**src/rtl/mem_stage_pkg.sv**
```systemverilog
// Shared definitions for the MEM stage: access-size codes and FSM state encoding.
package mem_stage_pkg;

    // Access size codes carried on mem_size_i (2'b11 behaves as a word).
    localparam logic [1:0] MEM_B = 2'b00;
    localparam logic [1:0] MEM_H = 2'b01;
    localparam logic [1:0] MEM_W = 2'b10;

    // MEM stage sequencer states.
    typedef enum logic [1:0] {
        ST_IDLE = 2'd0,
        ST_REQ  = 2'd1,
        ST_WAIT = 2'd2,
        ST_DONE = 2'd3
    } mem_state_e;

endpackage

```
**src/rtl/mem_stage_if.sv**
```systemverilog
// Data-memory bus between the MEM stage (master) and data memory (slave).
//
// Handshake: the master raises dmem_req_o and keeps addr/we/be/wdata
// constant until it samples dmem_gnt_i high on a rising clock edge; that
// edge completes the request. For reads the slave later returns exactly
// one dmem_rvalid_i pulse with dmem_rdata_i valid in the same cycle.
// gnt is only meaningful while req is high, rvalid only while a read is
// outstanding.
interface mem_stage_if #(
    parameter int ADDR_W = 32
) ();
    logic              dmem_req_o;
    logic              dmem_we_o;
    logic [ADDR_W-1:0] dmem_addr_o;
    logic [3:0]        dmem_be_o;
    logic [31:0]       dmem_wdata_o;
    logic              dmem_gnt_i;
    logic              dmem_rvalid_i;
    logic [31:0]       dmem_rdata_i;

    modport master (
        output dmem_req_o, dmem_we_o, dmem_addr_o, dmem_be_o, dmem_wdata_o,
        input  dmem_gnt_i, dmem_rvalid_i, dmem_rdata_i
    );

    modport slave (
        input  dmem_req_o, dmem_we_o, dmem_addr_o, dmem_be_o, dmem_wdata_o,
        output dmem_gnt_i, dmem_rvalid_i, dmem_rdata_i
    );
endinterface

```
**src/rtl/mem_stage_lsu_align.sv**
```systemverilog
// Combinational lane logic: store byte-enables / lane replication /
// misalignment detection, and load lane extraction with sign/zero extension.
module lsu_align
    import mem_stage_pkg::*;
(
    input  logic [1:0]  st_addr_lo_i,
    input  logic [1:0]  st_size_i,
    input  logic [31:0] st_data_i,
    output logic [3:0]  be_o,
    output logic [31:0] wdata_o,
    output logic        misalign_o,
    input  logic [1:0]  ld_addr_lo_i,
    input  logic [1:0]  ld_size_i,
    input  logic        ld_unsigned_i,
    input  logic [31:0] rdata_i,
    output logic [31:0] ld_data_o
);

    logic [31:0] ld_shifted;

    // Store side: enable the addressed lanes and replicate the data across them.
    always_comb begin
        be_o       = 4'b1111;
        wdata_o    = st_data_i;
        misalign_o = 1'b0;
        case (st_size_i)
            MEM_B: begin
                be_o    = 4'b0001 << st_addr_lo_i;
                wdata_o = {4{st_data_i[7:0]}};
            end
            MEM_H: begin
                be_o       = 4'b0011 << st_addr_lo_i;
                wdata_o    = {2{st_data_i[15:0]}};
                misalign_o = st_addr_lo_i[0];
            end
            default: begin
                misalign_o = |st_addr_lo_i;
            end
        endcase
    end

    assign ld_shifted = rdata_i >> {ld_addr_lo_i, 3'b000};

    // Load side: take the addressed lanes down to bit 0 and extend to 32 bits.
    always_comb begin
        ld_data_o = ld_shifted;
        case (ld_size_i)
            MEM_B: ld_data_o = ld_unsigned_i ? {24'd0, ld_shifted[7:0]}
                                             : {{24{ld_shifted[7]}}, ld_shifted[7:0]};
            MEM_H: ld_data_o = ld_unsigned_i ? {16'd0, ld_shifted[15:0]}
                                             : {{16{ld_shifted[15]}}, ld_shifted[15:0]};
            default: ld_data_o = ld_shifted;
        endcase
    end

endmodule

```
**src/rtl/mem_stage.sv**
```systemverilog
// MEM stage of the 5-stage pipeline: sequences loads/stores on the data bus,
// passes ALU results through, and drives the MEM/WB payload and stall.
// ADDR_W must not exceed 32 (the address comes from the 32-bit ALU result).
module mem_stage
    import mem_stage_pkg::*;
#(
    parameter int ADDR_W = 32
) (
    input  logic        clk,
    input  logic        rst_n,
    input  logic [31:0] result_i,
    input  logic [31:0] store_data_i,
    input  logic [4:0]  rd_i,
    input  logic        wb_en_i,
    input  logic        read_en_i,
    input  logic        update_en_i,
    input  logic [1:0]  mem_size_i,
    input  logic        mem_unsigned_i,
    mem_stage_if.master dmem,
    output logic        wb_valid_o,
    output logic        wb_en_o,
    output logic [4:0]  rd_o,
    output logic [31:0] wb_data_o,
    output logic        misalign_o,
    output logic        stall_o,
    output mem_state_e  state_o
);

    mem_state_e state_q, state_d;

    // Latched request (held stable for the whole bus transaction)
    logic [ADDR_W-1:0] addr_q, addr_d;
    logic [1:0]        addr_lo_q, addr_lo_d;
    logic [3:0]        be_q, be_d;
    logic [31:0]       wdata_q, wdata_d;
    logic              we_q, we_d;
    logic [1:0]        size_q, size_d;
    logic              uns_q, uns_d;
    logic [4:0]        req_rd_q, req_rd_d;
    logic              req_wb_en_q, req_wb_en_d;

    // MEM/WB payload registers
    logic              wb_valid_q, wb_valid_d;
    logic              wb_en_q, wb_en_d;
    logic [4:0]        wb_rd_q, wb_rd_d;
    logic [31:0]       wb_data_q, wb_data_d;
    logic              misalign_q, misalign_d;

    logic              op_present;
    logic              mem_op;
    logic [3:0]        al_be;
    logic [31:0]       al_wdata;
    logic              al_misalign;
    logic [31:0]       ld_data;

    assign op_present = wb_en_i | read_en_i | update_en_i;
    assign mem_op     = read_en_i | update_en_i;

    lsu_align u_align (
        .st_addr_lo_i  (result_i[1:0]),
        .st_size_i     (mem_size_i),
        .st_data_i     (store_data_i),
        .be_o          (al_be),
        .wdata_o       (al_wdata),
        .misalign_o    (al_misalign),
        .ld_addr_lo_i  (addr_lo_q),
        .ld_size_i     (size_q),
        .ld_unsigned_i (uns_q),
        .rdata_i       (dmem.dmem_rdata_i),
        .ld_data_o     (ld_data)
    );

    // Next-state and next-register logic; IDLE and DONE both accept a new op.
    always_comb begin
        state_d     = state_q;
        addr_d      = addr_q;
        addr_lo_d   = addr_lo_q;
        be_d        = be_q;
        wdata_d     = wdata_q;
        we_d        = we_q;
        size_d      = size_q;
        uns_d       = uns_q;
        req_rd_d    = req_rd_q;
        req_wb_en_d = req_wb_en_q;
        wb_valid_d  = 1'b0;
        wb_en_d     = wb_en_q;
        wb_rd_d     = wb_rd_q;
        wb_data_d   = wb_data_q;
        misalign_d  = 1'b0;

        case (state_q)
            ST_IDLE, ST_DONE: begin
                state_d = ST_IDLE;
                if (op_present) begin
                    if (mem_op) begin
                        if (al_misalign) begin
                            misalign_d = 1'b1;
                        end else begin
                            addr_d      = {result_i[ADDR_W-1:2], 2'b00};
                            addr_lo_d   = result_i[1:0];
                            be_d        = al_be;
                            wdata_d     = al_wdata;
                            we_d        = update_en_i & ~read_en_i;
                            size_d      = mem_size_i;
                            uns_d       = mem_unsigned_i;
                            req_rd_d    = rd_i;
                            req_wb_en_d = wb_en_i;
                            state_d     = ST_REQ;
                        end
                    end else begin
                        wb_valid_d = 1'b1;
                        wb_en_d    = wb_en_i;
                        wb_rd_d    = rd_i;
                        wb_data_d  = result_i;
                    end
                end
            end
            ST_REQ: begin
                if (dmem.dmem_gnt_i) begin
                    if (we_q) begin
                        state_d    = ST_DONE;
                        wb_valid_d = 1'b1;
                        wb_en_d    = 1'b0;
                        wb_rd_d    = req_rd_q;
                    end else begin
                        state_d = ST_WAIT;
                    end
                end
            end
            ST_WAIT: begin
                if (dmem.dmem_rvalid_i) begin
                    state_d    = ST_DONE;
                    wb_valid_d = 1'b1;
                    wb_en_d    = req_wb_en_q;
                    wb_rd_d    = req_rd_q;
                    wb_data_d  = ld_data;
                end
            end
            default: state_d = ST_IDLE;
        endcase
    end

    // State and payload registers, cleared asynchronously.
    always_ff @(posedge clk or negedge rst_n) begin
        if (!rst_n) begin
            state_q     <= ST_IDLE;
            addr_q      <= '0;
            addr_lo_q   <= 2'b00;
            be_q        <= 4'b0000;
            wdata_q     <= 32'd0;
            we_q        <= 1'b0;
            size_q      <= 2'b00;
            uns_q       <= 1'b0;
            req_rd_q    <= 5'd0;
            req_wb_en_q <= 1'b0;
            wb_valid_q  <= 1'b0;
            wb_en_q     <= 1'b0;
            wb_rd_q     <= 5'd0;
            wb_data_q   <= 32'd0;
            misalign_q  <= 1'b0;
        end else begin
            state_q     <= state_d;
            addr_q      <= addr_d;
            addr_lo_q   <= addr_lo_d;
            be_q        <= be_d;
            wdata_q     <= wdata_d;
            we_q        <= we_d;
            size_q      <= size_d;
            uns_q       <= uns_d;
            req_rd_q    <= req_rd_d;
            req_wb_en_q <= req_wb_en_d;
            wb_valid_q  <= wb_valid_d;
            wb_en_q     <= wb_en_d;
            wb_rd_q     <= wb_rd_d;
            wb_data_q   <= wb_data_d;
            misalign_q  <= misalign_d;
        end
    end

    assign dmem.dmem_req_o   = (state_q == ST_REQ);
    assign dmem.dmem_we_o    = we_q;
    assign dmem.dmem_addr_o  = addr_q;
    assign dmem.dmem_be_o    = be_q;
    assign dmem.dmem_wdata_o = wdata_q;

    assign stall_o    = (state_q == ST_REQ) || (state_q == ST_WAIT);
    assign wb_valid_o = wb_valid_q;
    assign wb_en_o    = wb_en_q;
    assign rd_o       = wb_rd_q;
    assign wb_data_o  = wb_data_q;
    assign misalign_o = misalign_q;
    assign state_o    = state_q;

endmodule

```
**src/flat_wrapper.sv**
```systemverilog
// flat-port wrapper written by rule: the top's interface ports become plain ports
module mem_stage_flat import mem_stage_pkg::*;
#(
    parameter int ADDR_W = 32
)
  (clk, rst_n, result_i, store_data_i, rd_i, wb_en_i, read_en_i, update_en_i, mem_size_i, mem_unsigned_i, wb_valid_o, wb_en_o, rd_o, wb_data_o, misalign_o, stall_o, state_o, dmem_dmem_req_o, dmem_dmem_we_o, dmem_dmem_addr_o, dmem_dmem_be_o, dmem_dmem_wdata_o, dmem_dmem_gnt_i, dmem_dmem_rvalid_i, dmem_dmem_rdata_i);
  mem_stage_if #(.ADDR_W(ADDR_W)) dmem_i ();
  input  logic clk;
  input  logic rst_n;
  input  logic [31:0] result_i;
  input  logic [31:0] store_data_i;
  input  logic [4:0] rd_i;
  input  logic wb_en_i;
  input  logic read_en_i;
  input  logic update_en_i;
  input  logic [1:0] mem_size_i;
  input  logic mem_unsigned_i;
  output logic wb_valid_o;
  output logic wb_en_o;
  output logic [4:0] rd_o;
  output logic [31:0] wb_data_o;
  output logic misalign_o;
  output logic stall_o;
  output mem_state_e state_o;
  output wire logic [$bits(dmem_i.dmem_req_o)-1:0] dmem_dmem_req_o;
  output wire logic [$bits(dmem_i.dmem_we_o)-1:0] dmem_dmem_we_o;
  output wire logic [$bits(dmem_i.dmem_addr_o)-1:0] dmem_dmem_addr_o;
  output wire logic [$bits(dmem_i.dmem_be_o)-1:0] dmem_dmem_be_o;
  output wire logic [$bits(dmem_i.dmem_wdata_o)-1:0] dmem_dmem_wdata_o;
  input wire logic [$bits(dmem_i.dmem_gnt_i)-1:0] dmem_dmem_gnt_i;
  input wire logic [$bits(dmem_i.dmem_rvalid_i)-1:0] dmem_dmem_rvalid_i;
  input wire logic [$bits(dmem_i.dmem_rdata_i)-1:0] dmem_dmem_rdata_i;
  assign dmem_dmem_req_o = dmem_i.dmem_req_o;
  assign dmem_dmem_we_o = dmem_i.dmem_we_o;
  assign dmem_dmem_addr_o = dmem_i.dmem_addr_o;
  assign dmem_dmem_be_o = dmem_i.dmem_be_o;
  assign dmem_dmem_wdata_o = dmem_i.dmem_wdata_o;
  assign dmem_i.dmem_gnt_i = dmem_dmem_gnt_i;
  assign dmem_i.dmem_rvalid_i = dmem_dmem_rvalid_i;
  assign dmem_i.dmem_rdata_i = dmem_dmem_rdata_i;
  mem_stage #(.ADDR_W(ADDR_W)) u_core (.clk(clk), .rst_n(rst_n), .result_i(result_i), .store_data_i(store_data_i), .rd_i(rd_i), .wb_en_i(wb_en_i), .read_en_i(read_en_i), .update_en_i(update_en_i), .mem_size_i(mem_size_i), .mem_unsigned_i(mem_unsigned_i), .dmem(dmem_i), .wb_valid_o(wb_valid_o), .wb_en_o(wb_en_o), .rd_o(rd_o), .wb_data_o(wb_data_o), .misalign_o(misalign_o), .stall_o(stall_o), .state_o(state_o));
endmodule
```
**config.mk**
```make
export PLATFORM = asap7
export DESIGN_NAME = mem_stage_flat
export DESIGN_NICKNAME = d
export VERILOG_FILES = /design/src/rtl/mem_stage_pkg.sv /design/src/rtl/mem_stage_if.sv /design/src/rtl/mem_stage_lsu_align.sv /design/src/rtl/mem_stage.sv /design/src/flat_wrapper.sv
export SDC_FILE = /design/constraint.sdc
export NUM_CORES = 1
export LEC_CHECK = 0
export BUFFER_PORTS_ARGS = -buffer_cell BUFx2_ASAP7_75t_R
export CORE_AREA = 1 1 18.1 18.3
export CORNER = WC
export DETAILED_ROUTE_END_ITERATION = 12
export DIE_AREA = 0 0 19.1 19.3
export GPL_TIMING_DRIVEN = 0
export PLACE_DENSITY = 0.69
export SETUP_SLACK_MARGIN = 2.0
export SYNTH_ARGS = -nofsm -noshare
export SYNTH_HDL_FRONTEND = slang
export SYNTH_SLANG_ARGS = --single-unit
```
**constraint.sdc**
```tcl
# times in ps, capacitances in fF
create_clock -name clk -period 1010 [get_ports clk]
set_input_delay 101 -clock clk [delete_from_list [all_inputs] [get_ports clk]]
set_output_delay 101 -clock clk [all_outputs]
set_load 2 [all_outputs]
```
==> results of run 1 <==
==> area by class of cell <==
type | instances | area share (%)
timing repair buffer | 226 | 13.1
clock buffer | 23 | 3.29
buffer | 53 | 3.15
tap | 126 | 2.78
tie | 122 | 4.04
multi-input combinational | 417 | 33.3
inverter | 160 | 5.37
clock inverter | 9 | 0.585
sequential | 120 | 34.4
==> sequential cells by signal, indices dropped and copies added (netlist names) <==
signal and cells:
u_core.dmem.dmem_wdata_o 32, u_core.wb_data_o 32, u_core.dmem.dmem_addr_o 30, u_core.rd_o 5, u_core.req_rd_q 5, u_core.dmem.dmem_be_o 4
u_core.addr_lo_q 2, u_core.size_q 2, u_core.state_o 2, u_core.dmem.dmem_we_o 1, u_core.misalign_o 1, u_core.req_wb_en_q 1
u_core.uns_q 1, u_core.wb_en_o 1, u_core.wb_valid_o 1
==> critical path: stages (launching register included) <==
cell,delay (ps)
DFFASRHQNx1,126
XNOR2x1,73
BUFx2,73
INVx1,20
BUFx2,35
==> cells in the final DEF (no fill, tap or decap), types with 19 or more instances in the layout <==
cell type / n
AND2x2: 25
AND3x1: 71
AO21x1: 98
AOI21x1: 19
AOI221x1: 24
BUFx2: 265
DFFASRHQNx1: 120
INVx1: 156
NAND2x1: 34
OA211x2: 26
OA21x2: 20
OR2x2: 29
TIEHIx1: 120
==> synth_stat cells (all sizes together) (10+ instances only) <==
cell | number | area, sq um
AOI211 | 13 | 2.27
INV | 160 | 7.10
OR3 | 10 | 0.875
AND2 | 27 | 2.48
BUF | 53 | 4.16
OA21 | 20 | 2.04
AO21 | 99 | 8.68
NAND2 | 35 | 3.12
OR2 | 29 | 2.54
AO221 | 12 | 1.75
NOR2 | 11 | 1.02
AOI221 | 24 | 4.90
AND3 | 71 | 6.21
AOI21 | 19 | 2.22
OA211 | 26 | 3.03
DFFASRHQN | 120 | 45.5
==> final timing paths <==
path,slack (ps),end,cells after the start
max,457,stall_o,4
min,11,u_core.dmem.dmem_we_o,3
max reg2reg,537,u_core.dmem.dmem_wdata_o[20],6
min reg2reg,83,u_core.rd_o[3],1
max in group asynchronous,860,u_core.dmem.dmem_wdata_o[27],3
min in group asynchronous,13,u_core.dmem.dmem_addr_o[6],2
==> logic make-up (layout without fill, tap and decap cells) <==
| logic type | Yosys count | in the layout | synth area share (%) |
|---|---|---|---|
| buf+inv | 213 | 471 | 11.2 |
| other cells | 2 | 122 | 0.0868 |
| simple gates | 189 | 189 | 16.8 |
| xor+xnor | 2 | 2 | 0.333 |
| compound gates | 226 | 226 | 26.5 |
| flops | 120 | 120 | 45.1 |
==> routing by layer <==
metal | GRT usage, % | part of all wire [%]
M2 | 22.3 | 37
M3 | 17.6 | 44
M4 | 4.63 | 14
M5 | 3.17 | 4.9
M6 | 0 | 0
M7 | 0 | 0
==> per-stage QoR <==
stage	util, %	setup slack (ps)	power [W]	hold slack [ps]	cell area (sq um)
floorplan	-	581	0.000479	72.8	106
global placement	43.4	510	0.000583	83.8	126
detailed placement	43.7	508	0.000586	84.5	127
CTS	45.5	451	0.000708	6.44	132
global route	45.5	431	0.000732	0.160	132
finish	45.5	457	0.000703	10.6	132
==> power breakdown <==
group | internal, W | total [W] | switching (W)
registers | 0.000192 | 0.000217 | 0.0000249
clock network | 0.0000723 | 0.000121 | 0.0000484
logic | 0.000166 | 0.000365 | 0.000199
==> results.md, run 1 <==
GRT:
- The first global-routing pass estimated between 4 and 5 mm of wire.
- The overall track demand over capacity in global routing is 9.66%.
- The number of global-route vias before repair is about 7700.
- The total overflow reported by the global router is 0.
- Entering global routing, the biggest net connects 46 pins.

Critical path:
- Data on the critical path arrives at its endpoint at about 450 ps.
- The critical-path maximum fanout is 10.
- The worst setup path startpoint is u_core.state_o[1].
- The sort of element at the start of the critical path is a register.
- The kind of capture point of the worst setup path is an output port.
- The required time of the critical path is 909 ps.
- In this run the critical register-to-register path is launched from u_core.state_o[1].
- The worst setup path is of the register to output port kind.

Routing:
- The M3 wire length is about 1.3 mm.
- The routed layout has around 8400 vias.
- The total DRC errors in the routed layout is 0.
- The starting DRC count in detailed routing is roughly 180.
- Before antenna repair, the detailed router went through 4 iterations.
- The count of nets left with antenna violations once routing finished came out at 0.
- The M4 wire length is 407 um.
- After detailed routing, the number of vias per cell comes to 6.72.
- The total length of routed wires is just under 3 mm.
- The average routed wire per standard cell is approximately 2.3 um.
- In the final routing, the length of wire on M2 measures ~1.1 mm.

Timing:
- The clock period minus worst slack is roughly 550 ps.
- The relative slew slack is a little under two thirds.
- The maximum clock frequency is between 1500 and 2000 MHz.
- The aggregate negative setup slack is 0 ps.
- Setup repair after global routing left no endpoint under its margin.
- The pin slew with the least headroom to its limit is around 120 ps.
- The clock arrives with between 8 and 9 ps of skew.
- The number of hold violations in the final report is 0.
- The worst path uses between 50 and 60% of the clock period.
- Setup violations remaining at the end of the flow were counted as 0.
- The count of pins over their slew limit is 0.

Die:
- For this configuration, the core starts out at a cell density of a little over a third.
- The die boundary width is approximately 19 um.
- The core area is between 200 and 300 sq um.
- The die covers between 300 and 400 sq um.
- 224 I/O pins were placed.
- The floorplan step set the die height to about 19 um.
- After floorplanning, the core was divided into 63 placement rows.

Layout:
- Summing all multi-input logic gate instances after layout gives 44.0 sq um.
- The growth of design area from synthesis to finish is 31.0%.
- The net count of the finished layout is around 1200.
- The share of layout cells above drive strength 1 is between 30% and 40%.
- The register area is 45.5 sq um.
- The filler cell count in the final layout is between 1500 and 2000.
- The repair_antennas step left the layout with diodes totalling 0.
- After the flow finishes, the layout carries non-filler instances totaling 1256.

Logic synthesis:
- The share of synthesized flip-flops with an asynchronous set or reset is 100%.
- The number of standard cells after synthesis is roughly 750.
- The most common flop cell mapped by yosys is DFFASRHQNx1.
- Synthesis instantiated 37 different standard cells from the library.
- The count of state elements after synthesis is 120.
- The netlist area before placement is a little over 100 sq um.
- Sequential cells were found to cover between 40 and 50% of the synthesized design area.
- The average cell area after synthesis is between 0.1 and 0.15 sq um.
- The synthesis warning total is 1.

Placement:
- The post-placement cell count is around 1200.
- The weighted congestion at the end of routability-driven global placement is approximately 0.57.
- After legalization and detailed placement, the total HPWL measured roughly 2.3 mm.
- Input and output buffers added on the ports amount to 221.

Clock network:
- The H-tree depth is 4.
- Clock tree synthesis selected as its root buffer the cell BUFx4.
- The CTS tree is built.
- The post-cts gate resize count is 0.
- Hold repair after CTS inserted 2 buffers.
- The clock reaches the later pin of the worst-skew pair after about 120 ps.
- The total clock buffers created by CTS is 17.
- CTS saw between 100 and 150 sinks.
- Post-CTS timing repair inserted 0 buffers for setup.
- Clock-pin slew was measured on the worst setup and hold paths at 24 ps.
- The clock passes through at most 2 buffers.

Power and ir drop:
- The leakage power of the design is around 1200 nW.
- The worst-case IR drop observed on VDD is approximately 1.6 mV.
- In this run the power density over the cells is approximately 5300 nW/um^2.

Flow run:
- The tool flagged a number of max-cap violations equal to 0.

Worst hold path:
- The worst hold path begins at update_en_i.
- The classification of the worst-slack hold path is input port to register.

Outcome:
- The flow ran to the end, and the final reports show no timing, DRC or antenna violations.
(Power assumes the default switching activity.)
==> run 2, diff against run 1 <==
--- a/config.mk
+++ b/config.mk
@@ -11,7 +11,7 @@
 export DETAILED_ROUTE_END_ITERATION = 12
 export DIE_AREA = 0 0 19.1 19.3
 export GPL_TIMING_DRIVEN = 0
-export PLACE_DENSITY = 0.69
+export PLACE_DENSITY = 0.71
 export SETUP_SLACK_MARGIN = 2.0
 export SYNTH_ARGS = -nofsm -noshare
 export SYNTH_HDL_FRONTEND = slang
==> constraint.sdc (replaced) <==
# times in ps, capacitances in fF
create_clock -name clk -period 480 [get_ports clk]
set_input_delay 48 -clock clk [delete_from_list [all_inputs] [get_ports clk]]
set_output_delay 48 -clock clk [all_outputs]
set_load 2 [all_outputs]
==> run 2 against run 1 <==
Effect of this change: design area rose by 7.6%; clock power rose by 110%; sequential share of layout area fell by 2.4 points; wire length rose by 4.8%; critical path depth rose by 2; flip-flop and latch count did not move; cell count rose by 11%; core utilization rose by 3.5 points; sequential power rose by 110%; combinational power rose by 120%; clock-buffer cell count did not move; via count rose by 8.5%; largest cell class unchanged.
==> results.md, run 2 (synthesis gave the netlist of run 1 again) <==
Clock network:
- The number of buffers on the longest clock path is 2.
- The source-to-sink clock delay at the later pin of the worst-skew pair is 124 ps.
- CTS built an H-tree with a depth of 4.
- The cell sitting at the root of the clock tree is a BUFx4.
- The total number of clock tree sinks is between 100 and 150.
- Counting the buffers created by CTS gives 17.
- The clock-pin slew on the worst setup and hold paths is between 20 and 25 ps.
- TritonCTS built the clock tree.

Routing:
- Dividing the detail-routed via count by the number of cells gives between 6 and 7.
- For this block, the via count after detailed routing is 9152.
- The detailed router finished its first iteration with 282 violations.
- For this run, design rule violations remaining after detail routing come to 0.
- The first detailed-routing pass ran for 4 iterations.
- After detailed routing, the average wire length per cell comes to ~2.2 um.
- The count of antenna-violating nets left after detailed routing is 0.
- The total length of routed wires is about 3 mm.

Die:
- The core region is 290 sq um.
- The floorplan die area is between 300 and 400 sq um.
- The die boundary width is roughly 19 um.
- Row generation in the floorplan step produced 63 rows.
- The initial utilization of the core area, before any placement, comes to a little over a third.
- The top-level I/O count is between 200 and 250.
- Measured along the y axis, the die boundary spans about 19 um.

Timing:
- The number of hold violations in the final report came to 0.
- The clock period minus worst slack is 457 ps.
- The count of pins over their slew limit is 0.
- The pin slew with the least headroom to its limit is approximately 240 ps.
- For the final database, setup skew stands at 7.41 ps.
- Headroom to the max-slew limit came out at around 25%.
- The part of the cycle the worst path needs is a little over nine tenths.
- For this run, the top clock speed supported by timing is roughly 2200 MHz.
- The post-route worst hold slack is 4.88 ps.
- Setup repair after global routing left no endpoint under its margin.
- The aggregate negative setup slack is 0 ps.
- Setup violations remaining at the end of the flow were counted as 0.

Critical path:
- Data on the critical path is required at its endpoint by approximately 570 ps.
- The worst setup path is captured at a register.
- Walking the worst path, the cells encountered are INVx2 -> OA211x2 -> OR5x1 -> AND3x1 -> BUFx3 -> AOI221x1.
- The sort of element at the start of the critical path is a register.
- The critical path in this run is classified as register to register.
- The critical path's top delay family is flip-flops.
- The sum of buffers and inverters on the critical path is 2.
- The worst-case register-to-register setup slack is 23 ps.
- The slowest cell on the critical path is DFFASRHQNx1.
- The worst reg2reg path startpoint is u_core.addr_lo_q[0].
- Along the worst path, the maximum fanout reaches 10.
- The data arrival time of the critical path is 542 ps.
- The highest cell delay on the worst timing path is 116 ps.
- The worst setup path startpoint is u_core.addr_lo_q[0].

Power and ir drop:
- The internal portion of the total power is a little over 0.0009 W.
- The sequential fraction of design power is 30.3%.
- The fraction of power consumed by the clock network is between 10% and 20%.
- VDD sags by at most approximately 3.6 mV.
- The leakage power of the design is around 1400 nW.
- In this run the power spent charging and discharging nets is 0.000582 W.
- Power spread over the standard cell area amounts to ~11000 nW/um^2.
- The switching share of power is approximately 39%.
- Combinational logic burns about 53% of the power.

GRT:
- The total overflow reported by the global router is 0.
- The first global-routing pass estimated 4.62 mm of wire.
- The number of global-route vias before repair is 8684.
- The largest net degree at the start of global routing is 45.
- The overall track demand over capacity in global routing is 10.1%.

Outcome:
- The flow ran to the end, and the final reports show no timing, DRC or antenna violations.

Flow run:
- Across the run, the number of max-cap violations was 0.

Layout:
- The number of antenna diodes in the final layout is 0.
- In the layout the commonest cells are 400 x BUFx2, 156 x INVx1, 120 x DFFASRHQNx1, 120 x TIEHIx1, 98 x AO21x1.
- The commonest non-fill, non-tap cell in the layout is BUFx2.
- The share of layout cells above drive strength 1 is 45.0%.
- The growth of design area from synthesis to finish is 41.0%.
- The final layout contains 1366 nets.
- For this run, the number of standard cells in the final layout without fillers is about 1400.

Placement:
- Input and output buffers added on the ports amount to around 220.
- Detailed placement finished with a half-perimeter wire length of around 2.3 mm.
- The weighted congestion at the end of routability-driven global placement is ~0.57.
- The post-placement cell count is between 1000 and 1500.

Worst hold path:
- The path class of the tightest hold or removal check is input port to register.
- In this run the most critical hold path is launched from dmem_dmem_rdata_i[28].
## run 2: final timing paths
check                                             to  cells after the start
worst max-delay path            u_core.wb_data_o[26]                      6
min in group asynchronous       u_core.wb_data_o[11]                      5
worst min register to register        u_core.wb_en_o                      1
worst max register to register  u_core.wb_data_o[26]                      6
worst min-delay path            u_core.wb_data_o[28]                      4
max in group asynchronous       u_core.wb_data_o[21]                      5
## run 2: layout make-up
| cell class | count | area, sq um |
|---|---|---|
| fill | 1542 | 148 |
| sequential | 120 | 45.5 |
| multi-input combinational | 417 | 44.0 |
| timing repair buffer | 364 | 27.3 |
| inverter | 160 | 7.10 |
| tie | 122 | 5.34 |
| clock buffer | 23 | 4.37 |
| buffer | 53 | 4.17 |
| tap | 126 | 3.67 |
| clock inverter | 9 | 0.758 |
## run 2: metal layers
layer / routed length, um / part of all wire [%] / GRT usage, %
M2: 1090 / 35 / 22.3
M3: 1470 / 48 / 20.6
M7: 0 / 0 / 0
M5: 130 / 4.2 / 2.98
M6: 0 / 0 / 0
M4: 392 / 13 / 3.65
## run 2: power by group through the flow
stage	logic [W]	clock network (W)	registers, W
after floorplan	0.000553	0	0.000453
final	0.000800	0.000254	0.000457
after CTS	0.000794	0.000257	0.000458
after global routing	0.000840	0.000264	0.000463
after detailed placement	0.000770	0	0.000462
after global placement	0.000762	0	0.000462
## run 2: timing repair
action | in CTS | in global routing
hold buffers | 132 | 2
setup endpoints to repair | 1 | 23
pin swaps | 1 | 1
resized for setup | 0 | 1
setup buffers | 2 | 5
endpoints found under the hold margin | 139 | 2
## run 2: worst min-delay path, stage by stage
cell and delay (ps):
BUFx2 24, BUFx2 32, NAND2x1 23, AOI221x1 22
## run 2: stage by stage
step | power [W] | util (%) | setup WS, ps | cell area [sq um]
after detailed placement | 0.00123 | 43.6 | 18.0 | 127
after CTS | 0.00151 | 48.8 | 13.5 | 142
after global routing | 0.00157 | 49.0 | 9.66 | 142
final | 0.00151 | 49.0 | 23.3 | 142
after global placement | 0.00122 | 43.4 | 15.7 | 126
after floorplan | 0.00101 | - | 51.0 | 106
==> run 3, diff against run 2 <==
--- a/config.mk
+++ b/config.mk
@@ -8,6 +8,7 @@
 export BUFFER_PORTS_ARGS = -buffer_cell BUFx2_ASAP7_75t_R
 export CORE_AREA = 1 1 18.1 18.3
 export CORNER = WC
+export CTS_BUF_LIST = BUFx2_ASAP7_75t_R
 export DETAILED_ROUTE_END_ITERATION = 12
 export DIE_AREA = 0 0 19.1 19.3
 export GPL_TIMING_DRIVEN = 0
==> run 3 against run 2 <==
Effect of this change: cell count increased by 5.9%; global-route usage increased by 0.12 points; first-iteration DRC count decreased by 15%; flip-flop and latch count unchanged; sequential power about the same; critical path depth unchanged; wire length increased by 3.4%; clock skew increased by 4.1 ps; core utilization increased by 1.1 points; non-clock buffer count increased by 82; highest routed layer unchanged.
==> results.md, run 3 (synthesis gave the netlist of run 1 again) <==
Power and ir drop:
- For this design the total switching power over the nets is about 0.00058 W.
- The internal cell power is between 0.0008 and 0.0009 W.
- Overall power consumption after layout is estimated at 0.00141 W.
- The leakage power of the design is between 1000 and 1500 nW.
- Net switching is ~41% of the power.
- The worst ir drop on vdd is 2.75 mV.
- The sequential fraction of design power is roughly 32%.
- The power density over cell area is between 9000 and 10000 nW/um^2.
- The clock network is responsible for 9.3% of the overall power.
- The combinational power share is about 59%.

Routing:
- The count of antenna-violating nets left after detailed routing is 0.
- The starting DRC count in detailed routing is approximately 240.
- The pre-antenna-repair detailed-routing pass consisted of 4 iterations.
- The total number of vias is 9511.
- The number of vias per cell is between 6 and 7.
- After detailed routing, the average wire length per cell comes to ~2.2 um.
- The total DRC errors in the routed layout is 0.
- The total length of routed wires is around 3.2 mm.

Die:
- The top-level I/O count is approximately 220.
- The die boundary width is 19.1 um.
- Measured along the y axis, the die boundary spans 19.3 um.
- Once the floorplan was initialized, standard cells occupied 34.7% of the core.
- The floorplan die area is between 300 and 400 sq um.
- The core area is 290 sq um.
- The initialized floorplan defines 63 standard-cell rows.

Clock network:
- TritonCTS built the clock tree.
- CTS saw 120 sinks.
- Clock-pin slew was measured on the worst setup and hold paths at approximately 52 ps.
- TritonCTS created 17 clock buffers.
- The number of buffers on the longest clock path is 2.
- The clock tree synthesis step divided the H-tree into 4 levels.
- The source-to-sink clock delay at the later pin of the worst-skew pair is 128 ps.
- Clock tree synthesis selected as its root buffer the cell BUFx2.

Critical path:
- The depth of the worst register-to-register path is 6.
- At the worst endpoint, the arrival time is approximately 560 ps.
- The slowest cell on the critical path is DFFASRHQNx1.
- The worst setup path is captured at a register.
- The critical-path maximum fanout is 10.
- The highest cell delay on the worst timing path is between 100 and 150 ps.
- The signal on the critical path passes through INVx2 -> OA211x2 -> OR5x1 -> AND3x1 -> BUFx3 -> AOI221x1.
- The critical setup path kind is register to register.
- In this run the critical register-to-register path is captured at u_core.wb_data_o[25].
- The required time of the critical path is 573 ps.
- The worst reg2reg path startpoint is u_core.addr_lo_q[0].
- The worst-case register-to-register setup slack is between 15 and 20 ps.
- The sort of element at the start of the critical path is a register.

Layout:
- The share of layout cells above drive strength 1 is between 40% and 50%.
- In the final layout, flip-flops and latches occupy 45.5 sq um.
- Compared with the post-synthesis result, the final layout area differs by 44.2%.
- The count of antenna diodes in the layout is 0.
- The filler cell count in the final layout is roughly 1500.
- In the final layout, the multi-input gates occupy between 40 and 50 sq um.
- The commonest non-fill, non-tap cell in the layout is BUFx2.
- The net count of the finished layout is about 1400.
- The top cell types in the final layout, fill and taps aside, are 497 x BUFx2, 156 x INVx1, 120 x DFFASRHQNx1, 120 x TIEHIx1, 98 x AO21x1.

Timing:
- The part of the cycle the worst path needs is a little over nine tenths.
- The number of setup violations in the final report is 0.
- Summed over all failing endpoints, the final setup total negative slack is 0 ps.
- The count of pins over their slew limit is 0.
- The pin slew with the least headroom to its limit is 243 ps.
- The relative slew slack is approximately 24%.
- The number of hold violations in the final report is 0.
- The post-route worst hold slack is ~12 ps.
- On the final layout, the worst clock skew is 11.5 ps.
- For the finished layout, the period the worst path requires is 464 ps.
- Setup repair after global routing left no endpoint under its margin.
- Based on the critical path, the design can be clocked at up to 2150 MHz.

Placement:
- The congestion estimate from routability-driven global placement came to around 0.57.
- During placement, the flow inserted port buffers numbering 221.
- The final HPWL from detailed placement is ~2.3 mm.

GRT:
- The total overflow reported by the global router is 0.
- Across every metal layer, demand over resource in global routing totals 10.3%.
- The number of global-route vias before repair is 8857.
- The first-pass GRT wire length is roughly 4.7 mm.
- The largest net degree at the start of global routing is 45.

Worst hold path:
- The count of cells along the worst hold path is 5.
- For hold timing, the worst endpoint is u_core.wb_data_o[10].
- In this run the most critical hold path is launched from dmem_dmem_rdata_i[10].
- The classification of the worst-slack hold path is input port to register.

Flow run:
- The tool flagged a number of max-cap violations equal to 0.

Outcome:
- The run finished with clean final reports.
==> run 3: cell types whose count changed in the layout (fill, tap and decap cells not counted), sizes merged <==
cell,change
BUF,+77
INV,+5
==> run 3: power by group through the flow <==
stage / clock network, W / logic [W] / registers (W)
after floorplan: 0 / 0.000553 / 0.000453
after global placement: 0 / 0.000762 / 0.000462
after detailed placement: 0 / 0.000770 / 0.000462
after CTS: 0.000135 / 0.000812 / 0.000454
after global routing: 0.000142 / 0.000868 / 0.000460
final: 0.000132 / 0.000828 / 0.000454
==> run 3: worst max-delay path by stage <==
stage	from	end	slack (ps)	cells past startpoint
floorplan	u_core.state_o[1]	u_core.rd_o[0]	51	7
global placement	u_core.state_o[1]	u_core.dmem.dmem_wdata_o[14]	16	6
detailed placement	u_core.state_o[1]	u_core.rd_o[0]	18	7
CTS	u_core.state_o[1]	u_core.rd_o[0]	2	8
global route	u_core.addr_lo_q[0]	u_core.wb_data_o[26]	3	6
finish	u_core.addr_lo_q[0]	u_core.wb_data_o[25]	16	6
==> run 3: per-stage QoR <==
step	setup WS (ps)	util, %	area (sq um)	instances
after global routing	2.85	50.1	145	1476
after global placement	15.7	43.4	126	1219
after CTS	2.17	48.9	142	1430
final	15.6	50.1	145	1476
after floorplan	51.0	-	106	872
after detailed placement	18.0	43.6	127	1221
==> run 3: layer usage <==
layer  global-route usage (%)  wire (um)  up-vias
M6                          0          0        0
M1                          -          -     3542
M7                          0          0        -
M5                       2.88        129        0
M2                       22.6       1110     5093
M4                       3.50        391      134
M3                       21.0       1550      742
==> run 3: what timing repair did <==
item                                    4_1_cts  5_1_grt
setup buffers                                 4        4
hold buffers                                173       42
endpoints found under the hold margin       191       51
endpoints found under the setup margin        1        7
gates resized for setup                       2        2
cloned                                        0        0
pin swaps                                     0        1
==> run 3: layout make-up <==
type	instances	area share, %
clock inverters	14	0.722
plain buffers	53	2.90
repair buffers	446	22.8
tie cells	122	3.67
inverters	160	4.88
clock buffers	18	0.903
multi-input cells	417	30.3
well taps	126	2.53
flip-flops and latches	120	31.3
==> run 3: critical path, delay by kind of cell, from the launching register on <==
kind            cells  cell delay [ps]
simple gates        2              113
flops               1              125
buf+inv             2               85
compound gates      2              105
